## src/rtl/servisia_mem_ctrl_if.sv

```systemverilog
// servisia_mem_ctrl_if: Wishbone-classic word bus between the SERV core and the
// byte-wide external memory controller.
interface servisia_mem_ctrl_if;
    localparam int unsigned ADR_W = 32;
    localparam int unsigned DAT_W = 32;
    localparam int unsigned SEL_W = 4;

    logic [ADR_W-1:0] wb_adr;
    logic [DAT_W-1:0] wb_dat;
    logic [SEL_W-1:0] wb_sel;
    logic             wb_we;
    logic             wb_stb;
    logic [DAT_W-1:0] wb_rdt;
    logic             wb_ack;

    // Bus master (core side) drives the request and samples the response.
    modport master (
        output wb_adr, wb_dat, wb_sel, wb_we, wb_stb,
        input  wb_rdt, wb_ack
    );

    // Bus slave (memory controller side).
    modport slave (
        input  wb_adr, wb_dat, wb_sel, wb_we, wb_stb,
        output wb_rdt, wb_ack
    );
endinterface

```

## src/rtl/servisia_mem_ctrl.sv

```systemverilog
// servisia_mem_ctrl: turns 32-bit Wishbone word requests into up to four 8-bit
// accesses on the external memory port (flash below 0x80000, SRAM at/above it).
// Optional build macro: SERVISIA_MEM_CTRL_SEL_SKIP_EN -- when defined, writes
// only spend cycles on bytes whose select bit is set.
module servisia_mem_ctrl (
    input  logic                 clk_i,
    input  logic                 rst_ni,
    servisia_mem_ctrl_if.slave   wb,
    output logic                 read_o,
    output logic                 write_o,
    output logic [19:0]          addr_o,
    output logic [7:0]           wdata_o,
    input  logic [7:0]           rdata_i
);
    localparam int unsigned MEM_AW  = 20;
    localparam int unsigned WORD_AW = 18;
    localparam int unsigned BYTE_W  = 8;
    localparam int unsigned WORD_W  = 32;
    localparam int unsigned SEL_W   = 4;
    localparam int unsigned IDX_W   = 2;

    localparam logic [1:0] S_IDLE   = 2'd0;
    localparam logic [1:0] S_ACCESS = 2'd1;
    localparam logic [1:0] S_DRAIN  = 2'd2;
    localparam logic [1:0] S_ACK    = 2'd3;

    logic [1:0]         state_q, state_d;
    logic [IDX_W-1:0]   idx_q, idx_d;
    logic [WORD_AW-1:0] wadr_q, wadr_d;
    logic [WORD_W-1:0]  dat_q, dat_d;
    logic [SEL_W-1:0]   sel_q, sel_d;
    logic               we_q, we_d;
    logic               read_q, read_d;
    logic               write_q, write_d;
    logic [MEM_AW-1:0]  addr_q, addr_d;
    logic [BYTE_W-1:0]  wdata_q, wdata_d;
    logic               ack_q, ack_d;
    logic [WORD_W-1:0]  rdt_q, rdt_d;

    logic [IDX_W-1:0]   idx_next;
    logic [IDX_W-1:0]   idx_prev;

    // Address bits outside the word index inside the 1 MiB window are don't-care.
    logic unused_adr;
    assign unused_adr = ^{wb.wb_adr[31:20], wb.wb_adr[1:0]};

    // Select byte 'i' of a little-endian word.
    function automatic logic [BYTE_W-1:0] byte_of(input logic [WORD_W-1:0] w,
                                                  input logic [IDX_W-1:0]  i);
        return w[{i, 3'b000} +: BYTE_W];
    endfunction

`ifdef SERVISIA_MEM_CTRL_SEL_SKIP_EN
    // Lowest set select bit at or above 'start'; result is {found, index}.
    function automatic logic [2:0] next_set(input logic [SEL_W-1:0] sel,
                                            input logic [2:0]       start);
        logic       found;
        logic [1:0] pos;
        found = 1'b0;
        pos   = 2'd0;
        for (int i = 0; i < 4; i++) begin
            if (!found && (3'(i) >= start) && sel[i]) begin
                found = 1'b1;
                pos   = 2'(i);
            end
        end
        return {found, pos};
    endfunction

    logic [2:0] nxt;
`endif

    assign idx_next = idx_q + 2'd1;
    assign idx_prev = idx_q - 2'd1;

    // Next-state and registered-output computation for the byte sequencer.
    always_comb begin
        state_d = state_q;
        idx_d   = idx_q;
        wadr_d  = wadr_q;
        dat_d   = dat_q;
        sel_d   = sel_q;
        we_d    = we_q;
        read_d  = 1'b0;
        write_d = 1'b0;
        addr_d  = addr_q;
        wdata_d = wdata_q;
        ack_d   = 1'b0;
        rdt_d   = rdt_q;
`ifdef SERVISIA_MEM_CTRL_SEL_SKIP_EN
        nxt     = 3'd0;
`endif

        case (state_q)
            S_IDLE: begin
                if (wb.wb_stb) begin
                    wadr_d = wb.wb_adr[19:2];
                    dat_d  = wb.wb_dat;
                    sel_d  = wb.wb_sel;
                    we_d   = wb.wb_we;
                    if (!wb.wb_we) begin
                        // Reads always fetch all four bytes starting at byte 0.
                        state_d = S_ACCESS;
                        idx_d   = 2'd0;
                        read_d  = 1'b1;
                        addr_d  = {wb.wb_adr[19:2], 2'd0};
                    end else begin
`ifdef SERVISIA_MEM_CTRL_SEL_SKIP_EN
                        nxt = next_set(wb.wb_sel, 3'd0);
                        if (nxt[2]) begin
                            state_d = S_ACCESS;
                            idx_d   = nxt[1:0];
                            write_d = 1'b1;
                            addr_d  = {wb.wb_adr[19:2], nxt[1:0]};
                            wdata_d = byte_of(wb.wb_dat, nxt[1:0]);
                        end else begin
                            // Nothing enabled: acknowledge straight away.
                            state_d = S_ACK;
                            ack_d   = 1'b1;
                        end
`else
                        state_d = S_ACCESS;
                        idx_d   = 2'd0;
                        write_d = wb.wb_sel[0];
                        addr_d  = {wb.wb_adr[19:2], 2'd0};
                        wdata_d = wb.wb_dat[7:0];
`endif
                    end
                end
            end

            S_ACCESS: begin
                if (!we_q) begin
                    // Byte issued last cycle is on rdata_i now.
                    if (idx_q != 2'd0) begin
                        rdt_d[{idx_prev, 3'b000} +: BYTE_W] = rdata_i;
                    end
                    if (idx_q == 2'd3) begin
                        state_d = S_DRAIN;
                    end else begin
                        idx_d  = idx_next;
                        read_d = 1'b1;
                        addr_d = {wadr_q, idx_next};
                    end
                end else begin
`ifdef SERVISIA_MEM_CTRL_SEL_SKIP_EN
                    nxt = next_set(sel_q, {1'b0, idx_q} + 3'd1);
                    if (nxt[2]) begin
                        idx_d   = nxt[1:0];
                        write_d = 1'b1;
                        addr_d  = {wadr_q, nxt[1:0]};
                        wdata_d = byte_of(dat_q, nxt[1:0]);
                    end else begin
                        state_d = S_ACK;
                        ack_d   = 1'b1;
                    end
`else
                    if (idx_q == 2'd3) begin
                        state_d = S_ACK;
                        ack_d   = 1'b1;
                    end else begin
                        // Disabled bytes still take a cycle with the address stepping.
                        idx_d   = idx_next;
                        write_d = sel_q[idx_next];
                        addr_d  = {wadr_q, idx_next};
                        wdata_d = byte_of(dat_q, idx_next);
                    end
`endif
                end
            end

            S_DRAIN: begin
                rdt_d[31:24] = rdata_i;
                state_d      = S_ACK;
                ack_d        = 1'b1;
            end

            S_ACK: begin
                state_d = S_IDLE;
            end

            default: begin
                state_d = S_IDLE;
            end
        endcase
    end

    // State and output registers; reset drops any transaction in flight.
    always_ff @(posedge clk_i or negedge rst_ni) begin
        if (!rst_ni) begin
            state_q <= S_IDLE;
            idx_q   <= '0;
            wadr_q  <= '0;
            dat_q   <= '0;
            sel_q   <= '0;
            we_q    <= 1'b0;
            read_q  <= 1'b0;
            write_q <= 1'b0;
            addr_q  <= '0;
            wdata_q <= '0;
            ack_q   <= 1'b0;
            rdt_q   <= '0;
        end else begin
            state_q <= state_d;
            idx_q   <= idx_d;
            wadr_q  <= wadr_d;
            dat_q   <= dat_d;
            sel_q   <= sel_d;
            we_q    <= we_d;
            read_q  <= read_d;
            write_q <= write_d;
            addr_q  <= addr_d;
            wdata_q <= wdata_d;
            ack_q   <= ack_d;
            rdt_q   <= rdt_d;
        end
    end

    assign read_o    = read_q;
    assign write_o   = write_q;
    assign addr_o    = addr_q;
    assign wdata_o   = wdata_q;
    assign wb.wb_ack = ack_q;
    assign wb.wb_rdt = rdt_q;

endmodule

```

## src/flat_wrapper.sv

```systemverilog
// flat-port wrapper written by rule: the top's interface ports become plain ports
module servisia_mem_ctrl_flat 
  (clk_i, rst_ni, read_o, write_o, addr_o, wdata_o, rdata_i, wb_wb_adr, wb_wb_dat, wb_wb_sel, wb_wb_we, wb_wb_stb, wb_wb_rdt, wb_wb_ack);
  servisia_mem_ctrl_if wb_i ();
  input  logic clk_i;
  input  logic rst_ni;
  output logic read_o;
  output logic write_o;
  output logic [19:0] addr_o;
  output logic [7:0] wdata_o;
  input  logic [7:0] rdata_i;
  input wire logic [$bits(wb_i.wb_adr)-1:0] wb_wb_adr;
  input wire logic [$bits(wb_i.wb_dat)-1:0] wb_wb_dat;
  input wire logic [$bits(wb_i.wb_sel)-1:0] wb_wb_sel;
  input wire logic [$bits(wb_i.wb_we)-1:0] wb_wb_we;
  input wire logic [$bits(wb_i.wb_stb)-1:0] wb_wb_stb;
  output wire logic [$bits(wb_i.wb_rdt)-1:0] wb_wb_rdt;
  output wire logic [$bits(wb_i.wb_ack)-1:0] wb_wb_ack;
  assign wb_i.wb_adr = wb_wb_adr;
  assign wb_i.wb_dat = wb_wb_dat;
  assign wb_i.wb_sel = wb_wb_sel;
  assign wb_i.wb_we = wb_wb_we;
  assign wb_i.wb_stb = wb_wb_stb;
  assign wb_wb_rdt = wb_i.wb_rdt;
  assign wb_wb_ack = wb_i.wb_ack;
  servisia_mem_ctrl u_core (.clk_i(clk_i), .rst_ni(rst_ni), .wb(wb_i), .read_o(read_o), .write_o(write_o), .addr_o(addr_o), .wdata_o(wdata_o), .rdata_i(rdata_i));
endmodule
```

## config.mk

```make
export PLATFORM = asap7
export DESIGN_NAME = servisia_mem_ctrl_flat
export DESIGN_NICKNAME = d
export VERILOG_FILES = /design/src/rtl/servisia_mem_ctrl_if.sv /design/src/rtl/servisia_mem_ctrl.sv /design/src/flat_wrapper.sv
export SDC_FILE = /design/constraint.sdc
export NUM_CORES = 1
export LEC_CHECK = 0
export BUFFER_PORTS_ARGS = -buffer_cell BUFx2_ASAP7_75t_R
export CAP_MARGIN = 20
export CORE_MARGIN = 2
export CORE_UTILIZATION = 52
export CORNER = TC
export DETAILED_ROUTE_END_ITERATION = 6
export PLACE_DENSITY = 0.86
export SYNTH_ARGS = -nofsm -noshare
export SYNTH_HDL_FRONTEND = slang
export SYNTH_SLANG_ARGS = --single-unit
```

## constraint.sdc

```tcl
# times in ps, capacitances in fF
create_clock -name clk_i -period 552 [get_ports clk_i]
set_input_delay 82.8 -clock clk_i [delete_from_list [all_inputs] [get_ports clk_i]]
set_output_delay 82.8 -clock clk_i [all_outputs]
set_load 3 [all_outputs]
```

==> impl_results.md, run 1 <==
- Area post-placement: 97.66 sq um
- First-pass GRT wire length: 2860 microns
- CTS tree: done
- I/O pin count: 143
- Top Layer Used: M5
- Initial DRC count: 165
- Power Internal: 0.9640 mW
- Top cell type's share of synthesized area: 54.43%
- Die X: 16.68 microns
- CP Capture Type: primary output
- Initial core utilization: 53.48%
- GPL Wtd Cong: 0.5749
- Post-Syn Area: 83.57 sq um
- Power, Total: 1.539 mW
- Vias in the first global route: 5426
- RSZ-0062 raised after global routing: no
- Least-Margin Pin Slew: 215.4 ps
- Total number of vias: 5886
- Leak: 64.30 nW
- Minimum clock period: 402.4 ps
- Clk network pwr share: 18.8%
- Setup Crit Path Kind: reg -> out
- M4 wire len: 193 microns
- Cell taking the most area after synthesis: DFFASRHQNx1
- Die area: 278.1 sq um
- Crit path max fanout: 22
- Worst Clk Skew: 4.295 ps
- Max-cap viol count: 0
- P_sw: 0.5748 mW
- Antenna fix cells: 0
- Nets@finish: 870
- DRT M2 WL: 622 microns
- Max Fclk: 2.485 GHz
- Ys flop type: DFFASRHQNx1
- Seq pwr share: 36.1%
- Final instance area: 103.0 sq um
- Post-CTS Setup Repair Bufs: 0
- Drt wl/cell: 2.025 microns
- First-pass iteration count of the detailed router: 4
- Pin count of the biggest net entering global routing: 97
- Slew headroom: 32.68%
- Status: finished clean
- CTS Buf Count: 17
- Synth cell count leaders: DFFASRHQNx1 (120), AO21x1 (85), INVx1 (72)
- Synthesized area per cell: 0.1498 sq um
- Placed insts: 863
- Register area share after synthesis: 54.43%
- Final Util: 65.91%
- Clock Latency Late Sink: 82 ps
- Post-synthesis cell type count: 26
- # clock sinks: 120
- CTS root buf: BUFx4
- Final number of max-transition violations: 0
- Worst-path clk slew: 14 ps
- Fin crit share: 72.90%
- Final WL: 1812 microns
- Flop2flop setup slack: 187 ps
- Area growth from synthesis to layout: 23.24%
- Fraction of layout cells with a size suffix above 1: 30.64%
- Remaining global-route overflow: 0
- YS warnings: 1
- Switching fraction of total power: 37.35%
- Clock buffer depth: 2
- Main area contributors after synthesis: DFFASRHQNx1 (54%), AO21x1 (8.9%), NOR2x1 (7.2%), NAND2x1 (5.0%), OA211x2 (4.0%)
- Antenna Nets Post-Route: 0
- Post-synthesis adder-cell area fraction: 0%
- Required time worst endpoint: 469 ps
- Min-delay worst type: in -> reg
- Post-detail-place hpwl: 1303 microns
- Cts hold-fix bufs: 0
- Simple-gate area share of the yosys netlist: 16.02%
- H-Tree Depth: 4
- Gate Count Post-Synth: 558
- Port Buf Inserts: 128
- Site Rows: 46
- Largest family of logic cells by synthesized area: compound AO/OA/AOI/OAI gates
- Setup violators final: 0
- Resized Gates After CTS: 0
- Die height: 16.68 microns
- Pwr Density: 14940 nW/um^2
- Post-synthesis register bit count: 120
- WP data arrival: 320 ps
- Non-Filler Instances: 895
- Comb pwr share: 45.1%
- Maximum VDD drop: 0.003652 V
- Most common cell in the netlist: DFFASRHQNx1
- Fin Setup TNS: 0 ps
- Fill cell count: 764
- Async set or reset register ratio after synthesis: 100.0%
- M3 Wirelength: 893 microns
- Post-route DRC: 0
- Complex-gate fraction of the synthesized area: 21.23%
- Final hold viol count: 0
- Routed vias/inst: 6.577
- Startpoint types: register
- XOR/XNOR Fraction of Synth Area: 0%
- GRT Util Overall: 7.922%
- Core footprint: 156.3 sq um
## power groups by stage
stage,Sequential (mW),Clock (mW),Combinational [mW]
final,0.556,0.289,0.694
after global routing,0.564,0.301,0.728
after CTS,0.556,0.291,0.697
after detailed placement,0.561,0,0.694
after global placement,0.557,0,0.683
after floorplan,0.530,0,0.607
## cells by family (layout without fill, tap and decap cells)
logic type,count (synthesis),after routing
simple gates,149,149
flops,120,120
compound gates,177,177
buf+inv,111,237
other cells,1,120
## per-layer routing
layer  GRT usage [%]  vias to the layer above
M1                 -                     2147
M2             16.93                     3214
M3             15.67                      430
M4             2.950                       95
M5             3.288                        0
M6                 0                        0
M7                 0                        -
## sequential cells by signal, indices dropped and copies added (netlist names)
register          flops
u_core.sel_q          4
u_core.addr_o        19
u_core.wadr_q        18
u_core.idx_q          1
u_core.state_q        2
u_core.write_o        1
u_core.wdata_o        8
u_core.dat_q         32
u_core.wb.wb_rdt     32
u_core.we_q           1
u_core.read_o         1
u_core.wb.wb_ack      1
## cells in the final DEF (no fill, tap or decap), types with 2 or more instances in the layout
cell type | synthesis | final
BUFx10 | 0 | 21
BUFx6f | 1 | 2
TIEHIx1 | 1 | 120
OR2x2 | 2 | 2
NAND2x1 | 48 | 48
OA211x2 | 29 | 29
AOI21x1 | 18 | 18
OAI21x1 | 8 | 8
AND2x2 | 14 | 14
INVx1 | 72 | 72
NOR2x1 | 69 | 69
BUFx2 | 24 | 131
BUFx3 | 8 | 3
NAND2x2 | 2 | 2
DFFASRHQNx1 | 120 | 120
INVx3 | 0 | 3
AND3x1 | 4 | 4
AO32x1 | 2 | 2
OA21x2 | 33 | 33
BUFx8 | 0 | 2
AO21x1 | 85 | 85
OR4x1 | 2 | 2
OR3x1 | 7 | 7
OAI22x1 | 2 | 2
## critical path, stage by stage, from the launching register on
cell and delay, ps:
DFFASRHQNx1 129, INVx1 30, BUFx3 39, BUFx2 33
## metrics by stage
stage / hold slack, ps / setup slack (ps)
5_1_grt: 15.44 / 132.8
3_5_place_dp: 57.59 / 187.7
3_3_place_gp: 57.56 / 198.7
4_1_cts: 18.91 / 149.3
6_report: 21.27 / 149.6
2_1_floorplan: 55.03 / 287.6
## worst paths after layout
kind                                                from                               to  depth (start not counted)
setup / recovery            u_core.addr_o[1]$_DFFE_PN0P_                        addr_o[1]                          3
hold / removal                              wb_wb_sel[3]      u_core.sel_q[3]$_DFFE_PN0P_                          2
setup reg to reg           u_core.state_q[0]$_DFFE_PN0P_  u_core.wb.wb_rdt[5]$_DFFE_PN0P_                          5
hold reg to reg            u_core.wdata_o[0]$_DFFE_PN0P_    u_core.wdata_o[0]$_DFFE_PN0P_                          1
max in group asynchronous                         rst_ni      u_core.dat_q[6]$_DFFE_PN0P_                          2
min in group asynchronous                         rst_ni      u_core.dat_q[0]$_DFFE_PN0P_                          1
## cell type report
cell class	instances	area, sq um	share of cell area [%]
Tap cell	92	2.683	2.605
Tie cell	120	5.249	5.096
Sequential cell	120	45.49	44.17
Timing Repair Buffer	132	9.812	9.527
Clock buffer	28	5.030	4.884
Clock inverter	4	0.3062	0.2973
Inverter	73	3.295	3.199
Multi-Input combinational cell	326	31.13	30.22
Note: power is estimated with default switching activity, not from simulation.
==> inputs of run 2 (changes only) <==
--- a/config.mk
+++ b/config.mk
@@ -8,7 +8,7 @@
 export BUFFER_PORTS_ARGS = -buffer_cell BUFx2_ASAP7_75t_R
 export CAP_MARGIN = 20
 export CORE_MARGIN = 2
-export CORE_UTILIZATION = 52
+export CORE_UTILIZATION = 50
 export CORNER = TC
 export DETAILED_ROUTE_END_ITERATION = 6
 export PLACE_DENSITY = 0.86
==> constraint.sdc (replaced) <==
# times in ps, capacitances in fF
create_clock -name clk_i -period 320 [get_ports clk_i]
set_input_delay 48 -clock clk_i [delete_from_list [all_inputs] [get_ports clk_i]]
set_output_delay 48 -clock clk_i [all_outputs]
set_load 3 [all_outputs]
==> run 2 against run 1 <==
Effect of this change: first-iteration DRC count increased by 28%; routed wire length rose by 3.4%; non-clock buffer count grew 85; power is 75% higher; utilization is 1.3 points higher; clock power is 73% higher; global-route usage about the same; clock skew increased by 0.43 ps; combinational power up 80%; sequential share of layout area fell by 2.7 points; largest cell class unchanged.
==> impl_results.md, run 2 (same netlist as run 1, synthesis figures left out) <==
- Status: finished clean
- Slew headroom: 57.04%
- CP max stage delay: 66 ps
- Clock Latency Late Sink: 82 ps
- Initial DRC count: 211
- Die X: 16.93 microns
- CTS tree: done
- Antenna Nets Post-Route: 0
- M3 Wirelength: 922 microns
- Nets@finish: 955
- Crit path max fanout: 16
- GPL Wtd Cong: 0.5790
- Required time worst endpoint: 272 ps
- Core footprint: 163.1 sq um
- Setup Crit Path Kind: reg -> out
- Max Fclk: 3.269 GHz
- Site Rows: 47
- M4 wire len: 219 microns
- Leading cell type in the layout, fill and taps excluded: BUFx2
- GRT Util Overall: 7.889%
- Pin count of the biggest net entering global routing: 59
- Fin crit share: 95.58%
- CP Capture Type: primary output
- Min-delay worst type: in -> reg
- H-Tree Depth: 4
- Initial core utilization: 51.24%
- Setup WS pre-CTS: 27.48 ps
- I/O pin count: 143
- Port Buf Inserts: 128
- CTS Buf Count: 17
- Maximum VDD drop: 0.005952 V
- FF+latch area: 45.49 sq um
- Setup violators final: 0
- Final number of max-transition violations: 0
- Die area: 286.6 sq um
- Final WL: 1874 microns
- Antenna fix cells: 0
- First-pass iteration count of the detailed router: 4
- Fin Setup TNS: 0 ps
- Worst-path clk slew: 14 ps
- Most frequent cells in the layout: BUFx2 (207), DFFASRHQNx1 (120), TIEHIx1 (120), AO21x1 (85), INVx1 (72)
- Leak: 71.16 nW
- Worst Clk Skew: 4.720 ps
- Drt wl/cell: 1.908 microns
- Area post-placement: 98.62 sq um
- Post-route DRC: 0
- Worst path slowest cell: DFFASRHQNx1
- CTS root buf: BUFx4
- First-pass GRT wire length: 2904 microns
- Worst-path cell chain: BUFx6f, INVx1, BUFx4f, BUFx2
- WP data arrival: 258 ps
- Remaining global-route overflow: 0
- Area growth from synthesis to layout: 31.12%
- RSZ-0062 raised after global routing: no
- Final WS setup: 14.14 ps
- Max-cap viol count: 0
- Clock buffer depth: 2
- Flop2flop setup slack: 21 ps
- Startpoint types: register
- Final instance area: 109.6 sq um
- Fill cell count: 778
- Multi-input logic area: 31.13 sq um
- Fraction of layout cells with a size suffix above 1: 37.27%
- DRT M2 WL: 641 microns
- Total number of vias: 6230
- Routed vias/inst: 6.344
- Post-detail-place hpwl: 1273 microns
- Final hold viol count: 0
- Least-Margin Pin Slew: 137.5 ps
- Final Util: 67.19%
- Die height: 16.93 microns
- Minimum clock period: 305.9 ps
- Pwr Density: 24530 nW/um^2
- # clock sinks: 120
- Vias in the first global route: 5582
-- run 2: changes by cell type in the layout (fill, tap and decap cells not counted), sizes merged --
cell,previous run,this run
BUF,160,245
-- run 2: path summary, 6_finish.rpt --
kind,start,end,cells past startpoint
min in group asynchronous,rst_ni,u_core.wb.wb_rdt[28]$_DFFE_PN0P_,4
hold / removal,wb_wb_dat[13],u_core.dat_q[13]$_DFFE_PN0P_,3
setup / recovery,u_core.idx_q[0]$_DFFE_PN0P_,addr_o[0],4
hold reg to reg,u_core.addr_o[15]$_DFFE_PN0P_,u_core.addr_o[15]$_DFFE_PN0P_,1
max in group asynchronous,rst_ni,u_core.wb.wb_rdt[2]$_DFFE_PN0P_,4
setup reg to reg,u_core.state_q[0]$_DFFE_PN0P_,u_core.wb.wb_rdt[23]$_DFFE_PN0P_,6
-- run 2: area by class of cell --
type	instances	share of cell area [%]
Timing Repair Buffer	217	14.91
Clock buffer	28	4.590
Inverter	73	3.007
Tap cell	94	2.501
Clock inverter	4	0.2794
Multi-Input combinational cell	326	28.41
Sequential cell	120	41.51
Tie cell	120	4.790
-- run 2: critical path: cells and delay by family, from the launching register on --
kind | cells | cell delay (ps)
buf+inv | 4 | 106
flops | 1 | 66
-- run 2: repair_timing --
item                                    in CTS  in global routing
endpoints found under the setup margin       0                  1
hold buffers                                62                 14
resized for setup                            0                  3
setup buffers                                0                  0
hold endpoints to repair                   116                 17
-- run 2: layer usage --
metal,track usage [%],share of wire (%)
M7,0,0
M6,0,0
M5,2.845,4.7
M4,2.730,12
M3,15.91,49
M2,17.17,34
-- run 2: power by group --
group	switching [mW]	internal, mW
Sequential	0.166	0.771
Combinational	0.654	0.598
Clock	0.179	0.320
-- run 2: stage by stage --
stage | cells | power, mW | hold WS [ps]
global placement | 874 | 2.153 | 57.17
finish | 982 | 2.688 | 4.950
detailed placement | 874 | 2.172 | 57.63
global route | 982 | 2.784 | 0.01302
floorplan | 677 | 1.961 | 26.84
CTS | 968 | 2.686 | 0.3161
==> inputs of run 3 (changes only) <==
--- a/config.mk
+++ b/config.mk
@@ -7,8 +7,7 @@
 export LEC_CHECK = 0
 export BUFFER_PORTS_ARGS = -buffer_cell BUFx2_ASAP7_75t_R
 export CAP_MARGIN = 20
-export CORE_MARGIN = 2
-export CORE_UTILIZATION = 50
+export CORE_UTILIZATION = 52
 export CORNER = TC
 export DETAILED_ROUTE_END_ITERATION = 6
 export PLACE_DENSITY = 0.86
==> constraint.sdc (replaced) <==
# times in ps, capacitances in fF
create_clock -name clk_i -period 360 [get_ports clk_i]
set_input_delay 54 -clock clk_i [delete_from_list [all_inputs] [get_ports clk_i]]
set_output_delay 54 -clock clk_i [all_outputs]
set_load 3 [all_outputs]
==> run 3 against run 2 <==
Effect of this change: die area down 25%; register-to-register slack better by 33 ps; sequential cell count unchanged; count of clock-buffer cells in the layout down 4; sequential power down 11%; sequential share of layout area up 0.61 points.
==> impl_results.md, run 3 (same netlist as run 1, synthesis figures left out) <==
- Post-route DRC: 0
- CTS tree: done
- Leading cell type in the layout, fill and taps excluded: BUFx2
- First-pass GRT wire length: 2795 microns
- # clock sinks: 120
- H-Tree Depth: 4
- Status: finished clean
- Resized Gates After CTS: 0
- Port Buf Inserts: 128
- RSZ-0062 raised after global routing: no
- Nets@finish: 940
- Site Rows: 46
- CTS Buf Count: 17
- Worst path slowest cell: DFFASRHQNx1
- Initial core utilization: 53.25%
- Post-detail-place hpwl: 1199 microns
- Die height: 14.68 microns
- CP Capture Type: primary output
- Crit path max fanout: 10
- Slew headroom: 50.69%
- Fin crit share: 91.17%
- Clock buffer depth: 2
- Minimum clock period: 328.2 ps
- Worst-path cell chain: BUFx3, INVx1, BUFx3, BUFx2
- Remaining global-route overflow: 0
- Pwr Density: 21910 nW/um^2
- Clock Latency Late Sink: 82 ps
- GPL Wtd Cong: 0.5940
- Hold_ws: 9.162 ps
- Setup violators final: 0
- Area growth from synthesis to layout: 29.22%
- Non-Filler Instances: 962
- Drt wl/cell: 1.807 microns
- Die X: 14.68 microns
- Routed vias/inst: 6.366
- Fin Setup TNS: 0 ps
- Antenna fix cells: 0
- Leak: 69.29 nW
- Die area: 215.4 sq um
- Max-cap viol count: 0
- GRT Util Overall: 10.11%
- Most frequent cells in the layout: BUFx2 (190), DFFASRHQNx1 (120), TIEHIx1 (120), AO21x1 (85), INVx1 (72)
- Startpoint types: register
- Required time worst endpoint: 306 ps
- Pin count of the biggest net entering global routing: 97
- I/O pin count: 143
- Least-Margin Pin Slew: 157.8 ps
- Final number of max-transition violations: 0
- Setup Crit Path Kind: reg -> out
- Vias in the first global route: 5778
- Max Fclk: 3.047 GHz
- Placed insts: 870
- Total number of vias: 6124
- Fraction of layout cells with a size suffix above 1: 35.98%
- Fill cell count: 749
- Worst path most repeated cell: BUFx3
- Worst Clk Skew: 4.979 ps
- Maximum VDD drop: 0.004840 V
- Initial DRC count: 155
- CTS root buf: BUFx4
- Final WL: 1738 microns
- Final hold viol count: 0
- Min-delay worst type: in -> reg
- WP data arrival: 274 ps
- First-pass iteration count of the detailed router: 4
- Worst-path clk slew: 14 ps
- Core footprint: 156.9 sq um
- Antenna Nets Post-Route: 0
- CP max stage delay: 74 ps
## run 3: changes by cell type in the layout (fill, tap and decap cells not counted), moves of 2 or more
| cell | previous run | this run |
|---|---|---|
| BUFx6f | 5 | 2 |
| BUFx2 | 207 | 190 |
| INVx4 | 1 | 4 |
| BUFx3 | 8 | 10 |
| INVx3 | 3 | 1 |
## run 3: metal layers
metal / global-route usage (%) / routed length [microns] / vias up
M7: 0 / 0 / -
M6: 0 / 0 / 0
M5: 3.375 / 66 / 0
M4: 3.108 / 191 / 85
M3: 20.58 / 890 / 449
M2: 22.54 / 589 / 3306
M1: - / - / 2284
## run 3: power by group
part	internal, mW	switching (mW)	total, mW
logic	0.530	0.577	1.11
clock network	0.264	0.157	0.422
registers	0.685	0.153	0.838
## run 3: timing repair
action / CTS / global route
setup buffers: 0 / 1
hold buffers: 61 / 1
endpoints found under the setup margin: 0 / 1
endpoints found under the hold margin: 126 / 1
## run 3: area by class of cell
class / count / area, sq um / share of cell area (%)
Tap cell: 92 / 2.683 / 2.484
Timing Repair Buffer: 202 / 15.15 / 14.03
Clock inverter: 5 / 0.4228 / 0.3915
Clock buffer: 24 / 4.578 / 4.239
Tie cell: 120 / 5.249 / 4.860
Inverter: 73 / 3.295 / 3.051
Multi-Input combinational cell: 326 / 31.13 / 28.82
Sequential cell: 120 / 45.49 / 42.12
## run 3: metrics by stage
stage	utilization (%)	instance area, sq um	power (mW)	worst slack [ps]
3_3_place_gp	62.69	98.39	1.904	60.89
6_report	68.81	108.0	2.367	31.80
4_1_cts	68.71	107.8	2.367	9.732
2_1_floorplan	-	88.78	1.743	95.59
5_1_grt	68.81	108.0	2.447	17.96
3_5_place_dp	62.69	98.39	1.931	52.94
## run 3: worst max-delay path, delay by kind of cell, from the launching register on
kind	cells	cell delay, ps
DFF	1	74
buffers and inverters	4	116
## run 3: worst paths after layout
kind                                                    start                               end  slack [ps]  cells past startpoint
worst max-delay path              u_core.idx_q[0]$_DFFE_PN0P_                         addr_o[0]          32                      4
worst min-delay path                            wb_wb_dat[15]      u_core.dat_q[15]$_DFFE_PN0P_           9                      3
worst max register to register  u_core.state_q[0]$_DFFE_PN0P_  u_core.wb.wb_rdt[14]$_DFFE_PN0P_          54                      5
worst min register to register   u_core.addr_o[2]$_DFFE_PN0P_      u_core.addr_o[2]$_DFFE_PN0P_          58                      1
max in group asynchronous                              rst_ni     u_core.wdata_o[4]$_DFFE_PN0P_         223                      4
min in group asynchronous                              rst_ni      u_core.wadr_q[4]$_DFFE_PN0P_          15                      3
